===== src/rtl/event_bus_queue.sv =====
// Multi-channel event collector. Each channel has a one-entry holding slot, and a
// round-robin arbiter drains the slots into a shared FIFO with a valid/ready output.
module event_bus_lane #(
  parameter int pDATA_WIDTH = 8
) (
  input  logic                   clk,
  input  logic                   reset_i,
  input  logic                   pulse,
  input  logic                   grant,
  input  logic [pDATA_WIDTH-1:0] data,
  output logic                   pend,
  output logic [pDATA_WIDTH-1:0] hold,
  output logic                   drop
);
  // A slot that is being granted this cycle can take a new event immediately.
  assign drop = pulse & pend & ~grant;

  always_ff @(posedge clk or posedge reset_i) begin
    if (reset_i) begin
      pend <= 1'b0;
      hold <= '0;
    end else if (pulse && (!pend || grant)) begin
      pend <= 1'b1;
      hold <= data;
    end else if (grant) begin
      pend <= 1'b0;
    end
  end
endmodule

module event_bus_queue #(
  parameter int pDATA_WIDTH     = 8,
  parameter int pCHANNELS       = 2,
  parameter int pDEPTH          = 4,
  parameter int pDROP_CNT_WIDTH = 8,
  localparam int CW = (pCHANNELS > 1) ? $clog2(pCHANNELS) : 1,
  localparam int FW = $clog2(pDEPTH) + 1
) (
  input  logic                             clk,
  input  logic                             reset_i,
  input  logic [pCHANNELS-1:0]             in_pulse,
  input  logic [pCHANNELS*pDATA_WIDTH-1:0] in_data,
  output logic                             out_valid,
  input  logic                             out_ready,
  output logic [pDATA_WIDTH-1:0]           out_data,
  output logic [CW-1:0]                    out_chan,
  output logic [FW-1:0]                    fill,
  output logic                             overflow,
  output logic [pDROP_CNT_WIDTH-1:0]       drop_count,
  input  logic                             clear_i
);
  localparam int AW = $clog2(pDEPTH);
  // Wide enough to hold a saturated count plus drops from all 16 possible channels.
  localparam int DW = pDROP_CNT_WIDTH + 5;
  localparam logic [DW-1:0] SAT = (DW'(1) << pDROP_CNT_WIDTH) - DW'(1);

  logic [pCHANNELS-1:0]                  pend, grant, drop;
  logic [pCHANNELS-1:0][pDATA_WIDTH-1:0] hold;
  logic [CW-1:0]                         last_grant, grant_idx;
  logic                                  grant_any, pop, can_write;
  logic [AW-1:0]                         wptr, rptr;
  logic [pDATA_WIDTH-1:0]                mem_data [pDEPTH];
  logic [CW-1:0]                         mem_chan [pDEPTH];
  logic [DW-1:0]                         ndrop, base, sum;

  for (genvar k = 0; k < pCHANNELS; k++) begin : g_lane
    event_bus_lane #(.pDATA_WIDTH(pDATA_WIDTH)) u_lane (
      .clk    (clk),
      .reset_i(reset_i),
      .pulse  (in_pulse[k]),
      .grant  (grant[k]),
      .data   (in_data[k*pDATA_WIDTH +: pDATA_WIDTH]),
      .pend   (pend[k]),
      .hold   (hold[k]),
      .drop   (drop[k])
    );
  end

  assign out_valid = (fill != '0);
  assign pop       = out_valid & out_ready;
  assign can_write = (fill != FW'(pDEPTH)) | pop;
  assign out_data  = mem_data[rptr];
  assign out_chan  = mem_chan[rptr];

  // Round-robin search starting just after the last granted channel.
  always_comb begin
    int            idx;
    logic [CW-1:0] idx_c;
    idx       = 0;
    idx_c     = '0;
    grant     = '0;
    grant_idx = last_grant;
    grant_any = 1'b0;
    for (int i = 1; i <= pCHANNELS; i++) begin
      idx = int'(last_grant) + i;
      if (idx >= pCHANNELS) idx = idx - pCHANNELS;
      idx_c = CW'(idx);
      if (!grant_any && can_write && pend[idx_c]) begin
        grant_any = 1'b1;
        grant_idx = idx_c;
      end
    end
    if (grant_any) grant[grant_idx] = 1'b1;
  end

  always_comb begin
    ndrop = '0;
    for (int k = 0; k < pCHANNELS; k++) ndrop = ndrop + DW'(drop[k]);
    base = clear_i ? '0 : DW'(drop_count);
    sum  = base + ndrop;
  end

  always_ff @(posedge clk or posedge reset_i) begin
    if (reset_i) begin
      wptr       <= '0;
      rptr       <= '0;
      fill       <= '0;
      overflow   <= 1'b0;
      drop_count <= '0;
      last_grant <= CW'(pCHANNELS - 1);
      for (int i = 0; i < pDEPTH; i++) begin
        mem_data[i] <= '0;
        mem_chan[i] <= '0;
      end
    end else begin
      if (grant_any) begin
        mem_data[wptr] <= hold[grant_idx];
        mem_chan[wptr] <= grant_idx;
        wptr           <= wptr + AW'(1);
        last_grant     <= grant_idx;
      end
      if (pop) rptr <= rptr + AW'(1);
      case ({grant_any, pop})
        2'b10:   fill <= fill + FW'(1);
        2'b01:   fill <= fill - FW'(1);
        default: fill <= fill;
      endcase
      // A drop in the same cycle as a clear still leaves its mark.
      overflow   <= (overflow & ~clear_i) | (ndrop != '0);
      drop_count <= (sum > SAT) ? SAT[pDROP_CNT_WIDTH-1:0] : sum[pDROP_CNT_WIDTH-1:0];
    end
  end
endmodule


===== config.mk =====
export PLATFORM = asap7
export DESIGN_NAME = event_bus_queue
export DESIGN_NICKNAME = d
export VERILOG_FILES = /design/src/rtl/event_bus_queue.sv
export SDC_FILE = /design/constraint.sdc
export NUM_CORES = 1
export LEC_CHECK = 0
export ABC_AREA = 1
export ABC_CLOCK_PERIOD_IN_PS = 250
export BUFFER_PORTS_ARGS = -buffer_cell BUFx2_ASAP7_75t_R
export CORE_ASPECT_RATIO = 1.1
export CORE_MARGIN = 1
export CORE_UTILIZATION = 54
export CORNER = BC
export DETAILED_ROUTE_END_ITERATION = 8
export GPL_ROUTABILITY_DRIVEN = 0
export PLACE_DENSITY_LB_ADDON = 0.25
export SKIP_LAST_GASP = 1
export SYNTH_ARGS = -nofsm -noshare
export SYNTH_HDL_FRONTEND = slang
export SYNTH_SLANG_ARGS = --single-unit

===== constraint.sdc =====
# times in ps, capacitances in fF
create_clock -name clk -period 250 [get_ports clk]
set_input_delay 0 -clock clk [delete_from_list [all_inputs] [get_ports clk]]
set_output_delay 0 -clock clk [all_outputs]
set_load 10 [all_outputs]

==> results of run 1 <==
==> logic make-up after synthesis <==
logic type	count (synthesis)	synth area share [%]
simple gates	135	21.4
compound gates	130	23.0
other cells	1	0.0726
fa+ha+maj	1	0.339
xor+xnor	6	1.60
buf+inv	95	8.88
flops	71	44.7
==> state kept, by name, summed over array words and instances (netlist names) <==
signal	flops
fill	3
g_lane.u_lane.hold	16
drop_count	8
last_grant	1
mem_data	32
overflow	1
g_lane.u_lane.pend	2
wptr	2
rptr	2
mem_chan	4
==> what timing repair did <==
| item | CTS | global route |
|---|---|---|
| setup endpoints to repair | 5 | 8 |
| gates cloned | 0 | 0 |
| pin swaps | 0 | 5 |
| resized for setup | 1 | 0 |
| endpoints found under the hold margin | 50 | 1 |
| hold buffers | 81 | 1 |
| setup buffers | 2 | 3 |
==> where the power goes <==
group	switching [uW]	internal, uW	leakage, uW
clock	169	128	0.00129
combinational	1210	675	0.0271
sequential	132	695	0.00809
total	1510	1500	0.0365
==> worst paths after layout <==
kind / start / to / slack [ps] / depth (start not counted)
max: fill[2] / drop_count[4] / 4 / 10
max reg2reg: fill[2] / drop_count[4] / 4 / 10
min in group asynchronous: reset_i / last_grant / 13 / 7
min: out_ready / rptr[0] / 2 / 4
max in group asynchronous: reset_i / mem_data[23] / 184 / 8
min reg2reg: drop_count[7] / drop_count[7] / 43 / 1
==> metrics by stage <==
step	power, uW	std cells
6_report	3000	742
2_1_floorplan	2420	509
3_5_place_dp	2620	640
4_1_cts	3000	739
3_3_place_gp	2610	640
5_1_grt	3110	742
==> cells in the mapped netlist, drive strengths merged <==
cell and count:
OR4 1, NAND3 3, AND2 3, AOI21 8, AOI22 2, TIEHI 1, FA 1, NAND2 106
NOR2 20, OA21 2, OR3 1, AO21 47, XOR2 6, OAI22 1, DFFASRHQN 71, OAI21 70
INV 81, BUF 14, NOR3 1
==> metal layers <==
metal | vias up | track usage (%) | share of wire (%)
M6 | 0 | 0 | 0
M3 | 226 | 20.5 | 54
M2 | 2366 | 18.8 | 35
M7 | - | 0 | 0
M4 | 31 | 2.58 | 8.5
M5 | 0 | 2.55 | 2.2
M1 | 1727 | - | -
==> worst min-delay path: cells and delay by family <==
kind | cells | cell delay, ps
AO/OA/AOI/OAI | 1 | 17
XOR/XNOR | 1 | 19
buffers and inverters | 2 | 25
==> area by class of cell <==
| class | instances | area (sq um) | share of cell area, % |
|---|---|---|---|
| clock inverter | 6 | 0.510 | 0.662 |
| multi-input combinational | 272 | 28.1 | 36.5 |
| tie | 71 | 3.11 | 4.03 |
| clock buffer | 10 | 1.15 | 1.49 |
| inverter | 81 | 3.59 | 4.65 |
| tap | 80 | 2.33 | 3.03 |
| timing repair buffer | 151 | 11.4 | 14.8 |
| sequential | 71 | 26.9 | 34.9 |
==> results.md, run 1 <==
- Skew final: 3.06 ps
- Remaining DRCs: 0
- Sequential element share of the synthesized area: between 40 and 50%
- Slew of the pin with the lowest slew margin: 96.3 ps
- WL M3: 600 um
- Final core utilization: roughly 71%
- Drt total wl: 1100 um
- Num ports: 44
- Slew headroom: 69.9%
- First-pass DRT Iterations: 4
- Most frequent cells in the layout: BUFx2 (124), NAND2x1 (95), INVx1 (78), DFFASRHQNx1 (71), TIEHIx1 (71)
- Synthesized area per cell: around 0.14 sq um
- Pleak: approximately 0.036 uW
- Power density over cell area: slightly below 40,000 nW/um^2
- Critical path peak fanout: 5
- Die area: 158 sq um
- DR WL M4: 94 um
- Mapped cell area: between 60 and 70 sq um
- DP Worst Slack: -0.740 ps
- CTS clk-pin slew, worst paths: approximately 17 ps
- Cells after Synth: ~440
- VDD IR max: 17.8 mV
- Largest net degree at the start of global routing: 27
- Vias per inst: slightly below 6
- Fmax: between 4000 and 5000 MHz
- Status: complete, no violations
- Commonest non-fill, non-tap cell in the layout: BUFx2
- Core ar.: between 100 and 150 sq um
- Post-DR wirelength/cell: 1.49 um
- Synth cell types: 25
- Die H: 13.1 um
- Final hold vios: 0
- Min Hold Slack: between 1.5 and 2 ps
- Post-synth top area cell: DFFASRHQNx1
- Root buf cell: BUFx4
- Total track usage: ~9.1%
- Worst EP required: approximately 280 ps
- Post-route ant nets: 0
- Slew Viols, Final: 0
- H-tree levels: 3
- Port-buffer cells: between 40 and 50
- Top cell type's share of synthesized area: approximately 45%
- Final setup margin: approximately 4 ps
- Setup CP Type: reg -> reg
- Clk buf depth: 2
- Max-cap violations: 0
- Critical Path AT: about 280 ps
- P&R area growth vs syn: 28.0%
- Inserted Clock Buffers: 9
- Core Rows: 40
- Antenna diodes: 0
- WL M2: between 300 and 400 um
- Sum Neg Setup Slack: 0 ps
- Final net count: 680
- Hold Crit Class: in -> reg
- Filler Cells Inserted: 530
- Placement Cell Area: roughly 69 sq um
- #FFs+latches synth: slightly above 70
- Setup violators final: 0
- First-pass GRT wire length: around 1900 um
- Vias in the first global route: roughly 4,300
- Family with the most delay on the worst path: simple AND/OR/NAND/NOR gates
- Tcrit/Tclk final: a little under 100%
- Sink Count: 71
- Synth warn: 1
- Total grt overflow: 0
- RSZ-0062 raised after global routing: yes
- CTS tree: done
- WP buf/inv: 1
- Fraction of layout cells with a size suffix above 1: between 20% and 30%
- Fin area: roughly 77 sq um
- Critical Path Source Type: register
- Slowest-stage cell, CP: DFFASRHQNx1
- Critical path's largest stage delay: 50 ps
- Dpl hpwl: between 700 and 800 um
- Crit-path cells: NOR2x2, INVx2, OAI21x1, AOI21x1, OR3x1, FAx1, AND2x2, NAND2x2, OR4x2, NAND2x1
- Die extent in x: about 12 um
- Starting density of the core: 55.8%
- Via Count: ~4,400
- Top cells by area, synth: DFFASRHQNx1 (45%), NAND2x1 (14%), OAI21x1 (14%)
- Min cycle time layout: between 200 and 250 ps
- Worst-Skew Late Latency: between 40 and 50 ps
- DRT iter0 DRCs: 77
- Critical path capture point type: register
(Power assumes the default switching activity.)
==> run 2, diff against run 1 <==
Settings changed: ABC_AREA 1 to unset, PLACE_DENSITY_LB_ADDON 0.25 to 0.2.
==> run 2 against run 1 <==
The run now ends with setup timing unresolved. Hold slack improved by 1.0 ps. Final cell count shrank 6.6%. Die area increased by 7.3%. Synthesized cell count is 3.2% lower. Final area grew 4.2%. Total power decreased by 1.5%. Routed wire length is 9.0% higher. Largest cell class unchanged. Largest power group unchanged. Highest routed layer unchanged.
==> results.md, run 2 <==
- Synth cell types: 39 (+56%)
- Setup CP Type: reg -> reg
- Commonest non-fill, non-tap cell in the layout: BUFx2
- DRT iter0 DRCs: 94 (+22%)
- Final net count: 629 (-7.5%)
- Slowest-stage cell, CP: DFFASRHQNx1
- Hold Crit Depth: 6 (+2)
- Largest net degree at the start of global routing: 43 (+59%)
- Worst-Skew Late Latency: 46 ps (-2 ps)
- Placed insts: 619 (-3.3%)
- Vias per inst: 6.51 (+11%)
- Post-route ant nets: 0 (unchanged)
- Vias in the first global route: 4,208 (-1.1%)
- Slew headroom: 60.5% (-9.4 points)
- Core Rows: 42 (+5.0%)
- Hold Crit Class: in -> reg
- Worst-case reg-to-reg path depth: 11 (+1)
- Most used cell, CP: BUFx3
- Mapped cell area: 65.5 sq um (+8.7%)
- P&R area growth vs syn: 22.7%
- Root buf cell: BUFx4
- Pleak: 0.0367 uW (+0.60%)
- Clock share of power: 10.0% (about the same)
- Critical Path Stages: 11 (+1)
- Asr flop ratio synth: 100% (unchanged)
- Largest regs: mem_data x32, g_lane.u_lane.hold x16, drop_count x8
- PnR Total Power: 2960 uW (-1.5%)
- Critical path peak fanout: 4 (-1)
- Sum Neg Setup Slack: -39.2 ps (-39.2 ps)
- Via Count: 4,508 (+3.6%)
- Fraction of layout cells with a size suffix above 1: 48.3% (+19 points)
- H-tree levels: 3 (unchanged)
- Sw frac: 43.9% (-6.3 points)
- Die extent in x: 12.5 um (+3.6%)
- Combinational Power Share: 63.4% (+0.8 points)
- M4 usage: 1.96% (-0.62 points)
- VDD IR max: 17.1 mV (-4.3%)
- GRT busiest layer: M3
- Post-synth top cells: INVx1 (83), DFFASRHQNx1 (71), OA21x2 (46)
- Critical Path Source Type: register
- Top cells by area, synth: DFFASRHQNx1 (41%), AO31x2 (11%), OA21x2 (7.2%)
- Port-buffer cells: 43 (unchanged)
- Top cell type's share of synthesized area: 41.1% (-3.6 points)
- Post-synth top area cell: DFFASRHQNx1
- Crit-path cells: BUFx3, INVx4, AO32x1, AND2x2, NAND2x2, FAx1, INVx1, OR5x1, BUFx3, OR3x4, AOI21x1
- Critical path capture point type: register
- Post-DR wirelength/cell: 1.73 um (+17%)
- #FFs+latches synth: 71 (unchanged)
- Failing checks: setup timing
- Max reg flops: 32 (unchanged)
- Worst EP required: 283 ps (about the same)
- Status: complete, but fails checks
- Die area: 169 sq um (+7.3%)
- Drt total wl: 1200 um (+9.0%)
- Top FF cell, synth: DFFASRHQNx1
- CTS clk-pin slew, worst paths: 15 ps (-2 ps)
- Critical Path AT: 291 ps (+11 ps)
- Min Hold Slack: 2.72 ps (+1.05 ps)
- Synth warn: 1 (unchanged)
- Tcrit/Tclk final: 103% (+4.7 points)
- Max-cap violations: 0 (unchanged)
- CTS tree: done
- Power density over cell area: 36,800 nW/um^2 (-5.4%)
- Family with the most delay on the worst path: simple AND/OR/NAND/NOR gates
- First-pass DRT Iterations: 4 (unchanged)
- M2 usage: 19.3% (+0.44 points)
- Die H: 13.5 um (+3.6%)
- Remaining DRCs: 0 (unchanged)
- Clk buf depth: 2 (unchanged)
- Starting density of the core: 55.4% (-0.43 points)
- Skew final: 2.74 ps (-0.324 ps)
- Cells after Synth: 425 (-3.2%)
- Synthesized area per cell: 0.154 sq um (+12%)
- Sink Count: 71 (unchanged)
- Sw Pwr: 1300 uW (-14%)
- Critical path's largest stage delay: 40 ps (-10 ps)
- Final core utilization: 68.0% (-3.5 points)
- Flop pwr share: 26.7% (-0.8 points)
- Final setup margin: -7.62 ps (-11.7 ps)
- First-pass GRT wire length: 1970 um (+4.4%)
- Layout Cells excl Fill: 693 (-6.6%)
- Inserted Clock Buffers: 9 (unchanged)
- Slew Viols, Final: 0 (unchanged)
- Sequential element share of the synthesized area: 41.1% (-3.6 points)
- Total track usage: 9.15% (+0.010 points)
- M3 usage: 20.2% (-0.32 points)
- WP buf/inv: 4 (+3)
- Core ar.: 118 sq um (+9.5%)
- Total grt overflow: 0 (unchanged)
- Most frequent cell after synthesis: INVx1
- Final hold vios: 0 (unchanged)
- Top reg by flops: mem_data
- Num ports: 44 (unchanged)
- Most frequent cells in the layout: BUFx2 (100), INVx1 (81), DFFASRHQNx1 (71), TIEHIx1 (71), OA21x2 (46)
- Fmax: 3880 MHz (-4.5%)
- Min cycle time layout: 258 ps (+11.7 ps)
- Setup violators final: 8 (+8)
- RSZ-0062 raised after global routing: yes
- Cell-internal power: 1660 uW (+11%)
- Antenna diodes: 0 (unchanged)
- Dpl hpwl: 853 um (+16%)
- Slew of the pin with the lowest slew margin: 126 ps (+30.0 ps)
[run 2: changes by cell type after synthesis, sizes merged, moves of 5 or more]
| cell | change |
|---|---|
| AND2 | +9 |
| OA21 | +44 |
| OA211 | +18 |
| AOI21 | +6 |
| AO31 | +32 |
| NAND2 | -93 |
| XOR2 | -5 |
| AOI22 | +7 |
| AO21 | -25 |
| XNOR2 | +8 |
| BUF | +15 |
| OAI21 | -63 |
| AO211 | +16 |
[run 2: cell type report]
type	instances	area (sq um)
fill	596	37.8
multi-input combinational	241	32.5
sequential	71	26.9
timing repair buffer	129	10.0
inverter	83	3.69
tie	71	3.11
tap	84	2.45
clock buffer	14	1.65
[run 2: through the flow]
stage               cell area, sq um  setup slack, ps
finish                          80.4            -7.62
floorplan                       68.7            -34.1
CTS                             80.0            -10.1
global route                    80.4            -13.9
detailed placement              74.2            -13.8
global placement                74.2            -8.59
[run 2: worst paths after layout]
kind / from / endpoint / slack [ps]
hold reg to reg: g_lane[1].u_lane.hold[0] / g_lane[1].u_lane.hold[0] / 40
setup / recovery: fill[2] / drop_count[7] / -8
hold / removal: in_data[8] / g_lane[1].u_lane.hold[0] / 3
setup reg to reg: fill[2] / drop_count[7] / -8
max in group asynchronous: reset_i / mem_data[26] / 176
min in group asynchronous: reset_i / g_lane[0].u_lane.hold[7] / 10
[run 2: worst min-delay path, stage by stage]
cell	delay, ps
BUFx2	10
BUFx2	12
BUFx2	12
INVx1	4
OA211x2	16
AOI21x1	5
[run 2: cells by family (layout without fill, tap and decap cells)]
group / count (synthesis) / in the layout / synth area share, %
AOI/OAI and AO/OA: 171 / 171 / 37.8
xor gates and xnor gates: 9 / 9 / 2.20
adders and majority gates: 1 / 1 / 0.312
buffers and inverters: 112 / 226 / 9.33
DFF: 71 / 71 / 41.1
other: 1 / 71 / 0.0668
and+or+nand+nor: 60 / 60 / 9.13
[run 2: repair_timing]
item	4_1_cts	5_1_grt
pin swaps	3	6
hold endpoints to repair	59	0
gates resized for setup	0	1
setup endpoints to repair	8	8
setup buffers	2	3
hold buffers	55	0
[run 2: power groups by stage]
| stage | Combinational [uW] | Clock, uW | Sequential [uW] |
|---|---|---|---|
| 2_1_floorplan | 1610 | 0 | 797 |
| 3_3_place_gp | 1810 | 0 | 803 |
| 3_5_place_dp | 1830 | 0 | 807 |
| 4_1_cts | 1860 | 297 | 795 |
| 5_1_grt | 1950 | 309 | 799 |
| 6_report | 1880 | 295 | 790 |
[run 2: metal layers]
layer / share of wire [%] / wire length (um)
M2: 36 / 433
M3: 54 / 647
M4: 7.4 / 89
M5: 2.7 / 32
M6: 0 / 0
M7: 0 / 0
==> run 3, diff against run 2 <==
Settings changed: ABC_AREA set to 1.
==> run 3 against run 2 <==
The flow now finishes without violations. Die area fell by 6.8%. Critical path depth decreased by 1. Hold slack got worse by 1.6 ps. Combinational power barely moved. Highest routed layer unchanged.
==> results.md, run 3 (same netlist as run 1, synthesis figures left out) <==
- Status: complete, no violations
- Fraction of layout cells with a size suffix above 1: 29.2% (-19 points)
- Hold Crit Depth: 5 (-1)
- WL M2: 390 um (-9.9%)
- CTS clk-pin slew, worst paths: 17 ps (+2 ps)
- Inserted Clock Buffers: 9 (unchanged)
- First-pass DRT Iterations: 3 (-1)
- Total grt overflow: 0 (unchanged)
- H-tree levels: 3 (unchanged)
- Skew final: 2.89 ps (+0.156 ps)
- Via Count: 4,265 (-5.4%)
- Slew headroom: 69.5% (+9.0 points)
- Pleak: 0.0367 uW (about the same)
- Largest net degree at the start of global routing: 28 (-35%)
- Vias in the first global route: 4,228 (+0.48%)
- Vias per inst: 5.79 (-11%)
- Critical Path Source Type: register
- Slew Viols, Final: 0 (unchanged)
- Most frequent cells in the layout: BUFx2 (119), NAND2x1 (95), INVx1 (78), DFFASRHQNx1 (71), TIEHIx1 (71)
- VDD IR max: 18.4 mV (+8.0%)
- Critical path peak fanout: 5 (+1)
- Antenna diodes: 0 (unchanged)
- Fmax: 4040 MHz (+4.2%)
- RSZ-0062 raised after global routing: yes
- Fin area: 77.1 sq um (-4.1%)
- Final hold vios: 0 (unchanged)
- Core Rows: 40 (-4.8%)
- Power density over cell area: 39,300 nW/um^2 (+6.8%)
- Drt total wl: 1120 um (-6.8%)
- Critical path capture point type: register
- Final net count: 676 (+7.5%)
- Total track usage: 9.32% (+0.16 points)
- Max reg flops: 32 (unchanged)
- Max-cap violations: 0 (unchanged)
- Worst-case reg-to-reg path depth: 10 (-1)
- Setup CP Type: reg -> reg
- Placement Cell Area: 69.1 sq um (-6.9%)
- P&R area growth vs syn: 28.0%
- Core ar.: 108 sq um (-8.7%)
- DR WL M4: 85 um (-4.5%)
- First-pass GRT wire length: 1900 um (-3.3%)
- CTS tree: done
- Commonest non-fill, non-tap cell in the layout: BUFx2
- Post-route ant nets: 0 (unchanged)
- Top reg by flops: mem_data
- Setup violators final: 0 (-8)
- WL M3: 617 um (-4.6%)
- Clk buf depth: 2 (unchanged)
- Worst-Skew Late Latency: 47 ps (about the same)
- DRT iter0 DRCs: 65 (-31%)
- Die area: 158 sq um (-6.8%)
- Largest regs: mem_data x32, g_lane.u_lane.hold x16, drop_count x8
- Top sig layer: M5
- Port-buffer cells: 43 (unchanged)
- Sink Count: 71 (unchanged)
- Tcrit/Tclk final: 98.9% (-4.1 points)
- Root buf cell: BUFx4
- Slew of the pin with the lowest slew margin: 97.5 ps (-28.8 ps)
- Dpl hpwl: 757 um (-11%)
- Remaining DRCs: 0 (unchanged)
- Hold Crit Class: in -> reg
- Starting density of the core: 55.8% (+0.43 points)
- Die H: 13.1 um (-3.5%)
- Min cycle time layout: 247 ps (-10.4 ps)
- Final core utilization: 71.4% (+3.4 points)
- Post-DR wirelength/cell: 1.52 um (-12%)
- Die extent in x: 12.1 um (-3.4%)
- Critical Path AT: 281 ps (-10 ps)
- Worst EP required: 283 ps (about the same)
- Num ports: 44 (unchanged)
==> run 3: changes by cell type in the layout (fill, tap and decap cells not counted), sizes merged, moves of 5 or more <==
cell,change
BUF,+16
XNOR2,-8
NAND2,+93
OAI21,+63
OA21,-44
AOI21,-6
XOR2,+5
AO21,+25
AO211,-16
AOI22,-7
AO31,-32
OA211,-18
AND2,-9
==> run 3: power by group <==
part	switching [uW]	internal [uW]	total (uW)
sequential	134	695	829
clock	157	165	322
combinational	1210	674	1880
total	1500	1530	3030
==> run 3: critical path, stage by stage, from the launching register on <==
cell and delay (ps):
DFFASRHQNx1 51, NOR2x2 13, BUFx6f 15, AOI21x1 11, AOI21x1 10, OR3x1 28, FAx1 21, AND2x2 22
NAND2x2 10, OR4x2 39, NAND2x1 12
==> run 3: worst paths after layout <==
kind,from,end,slack [ps]
worst min-delay path,clear_i,drop_count[7],1
worst max-delay path,fill[2],drop_count[4],3
worst max register to register,fill[2],drop_count[4],3
worst min register to register,drop_count[7],drop_count[7],43
min in group asynchronous,reset_i,mem_data[10],2
max in group asynchronous,reset_i,last_grant,210
==> run 3: stage by stage <==
stage          worst slack [ps]  TNS, ps  hold slack (ps)  total power [uW]  instances
4_1_cts                    1.41        0            0.642              3030        736
3_5_place_dp              -1.06    -1.88             13.1              2630        640
6_report                   2.75        0             1.16              3030        737
2_1_floorplan             -15.3     -102            0.646              2420        509
3_3_place_gp               4.14        0             12.8              2610        640
5_1_grt                   -5.96    -11.5            0.187              3140        737
==> run 3: repair_timing <==
item / in CTS / in global routing
pin swaps: 4 / 5
hold endpoints to repair: 47 / 0
hold buffers: 77 / 0
gates resized for setup: 1 / 0
setup buffers: 4 / 2
setup endpoints to repair: 4 / 8
==> run 3: area by class of cell <==
cell class / instances / area [sq um]
timing repair buffer: 147 / 11.2
clock inverter: 3 / 0.277
multi-input combinational: 272 / 28.1
clock buffer: 12 / 1.56
inverter: 81 / 3.59
fill: 546 / 30.8
tap: 80 / 2.33
tie: 71 / 3.11
sequential: 71 / 26.9
==> run 3: routing by layer <==
layer,global-route usage (%),vias up
M1,-,1718
M2,18.9,2319
M3,21.0,194
M4,2.65,34
M5,2.73,0
M6,0,0
M7,0,-
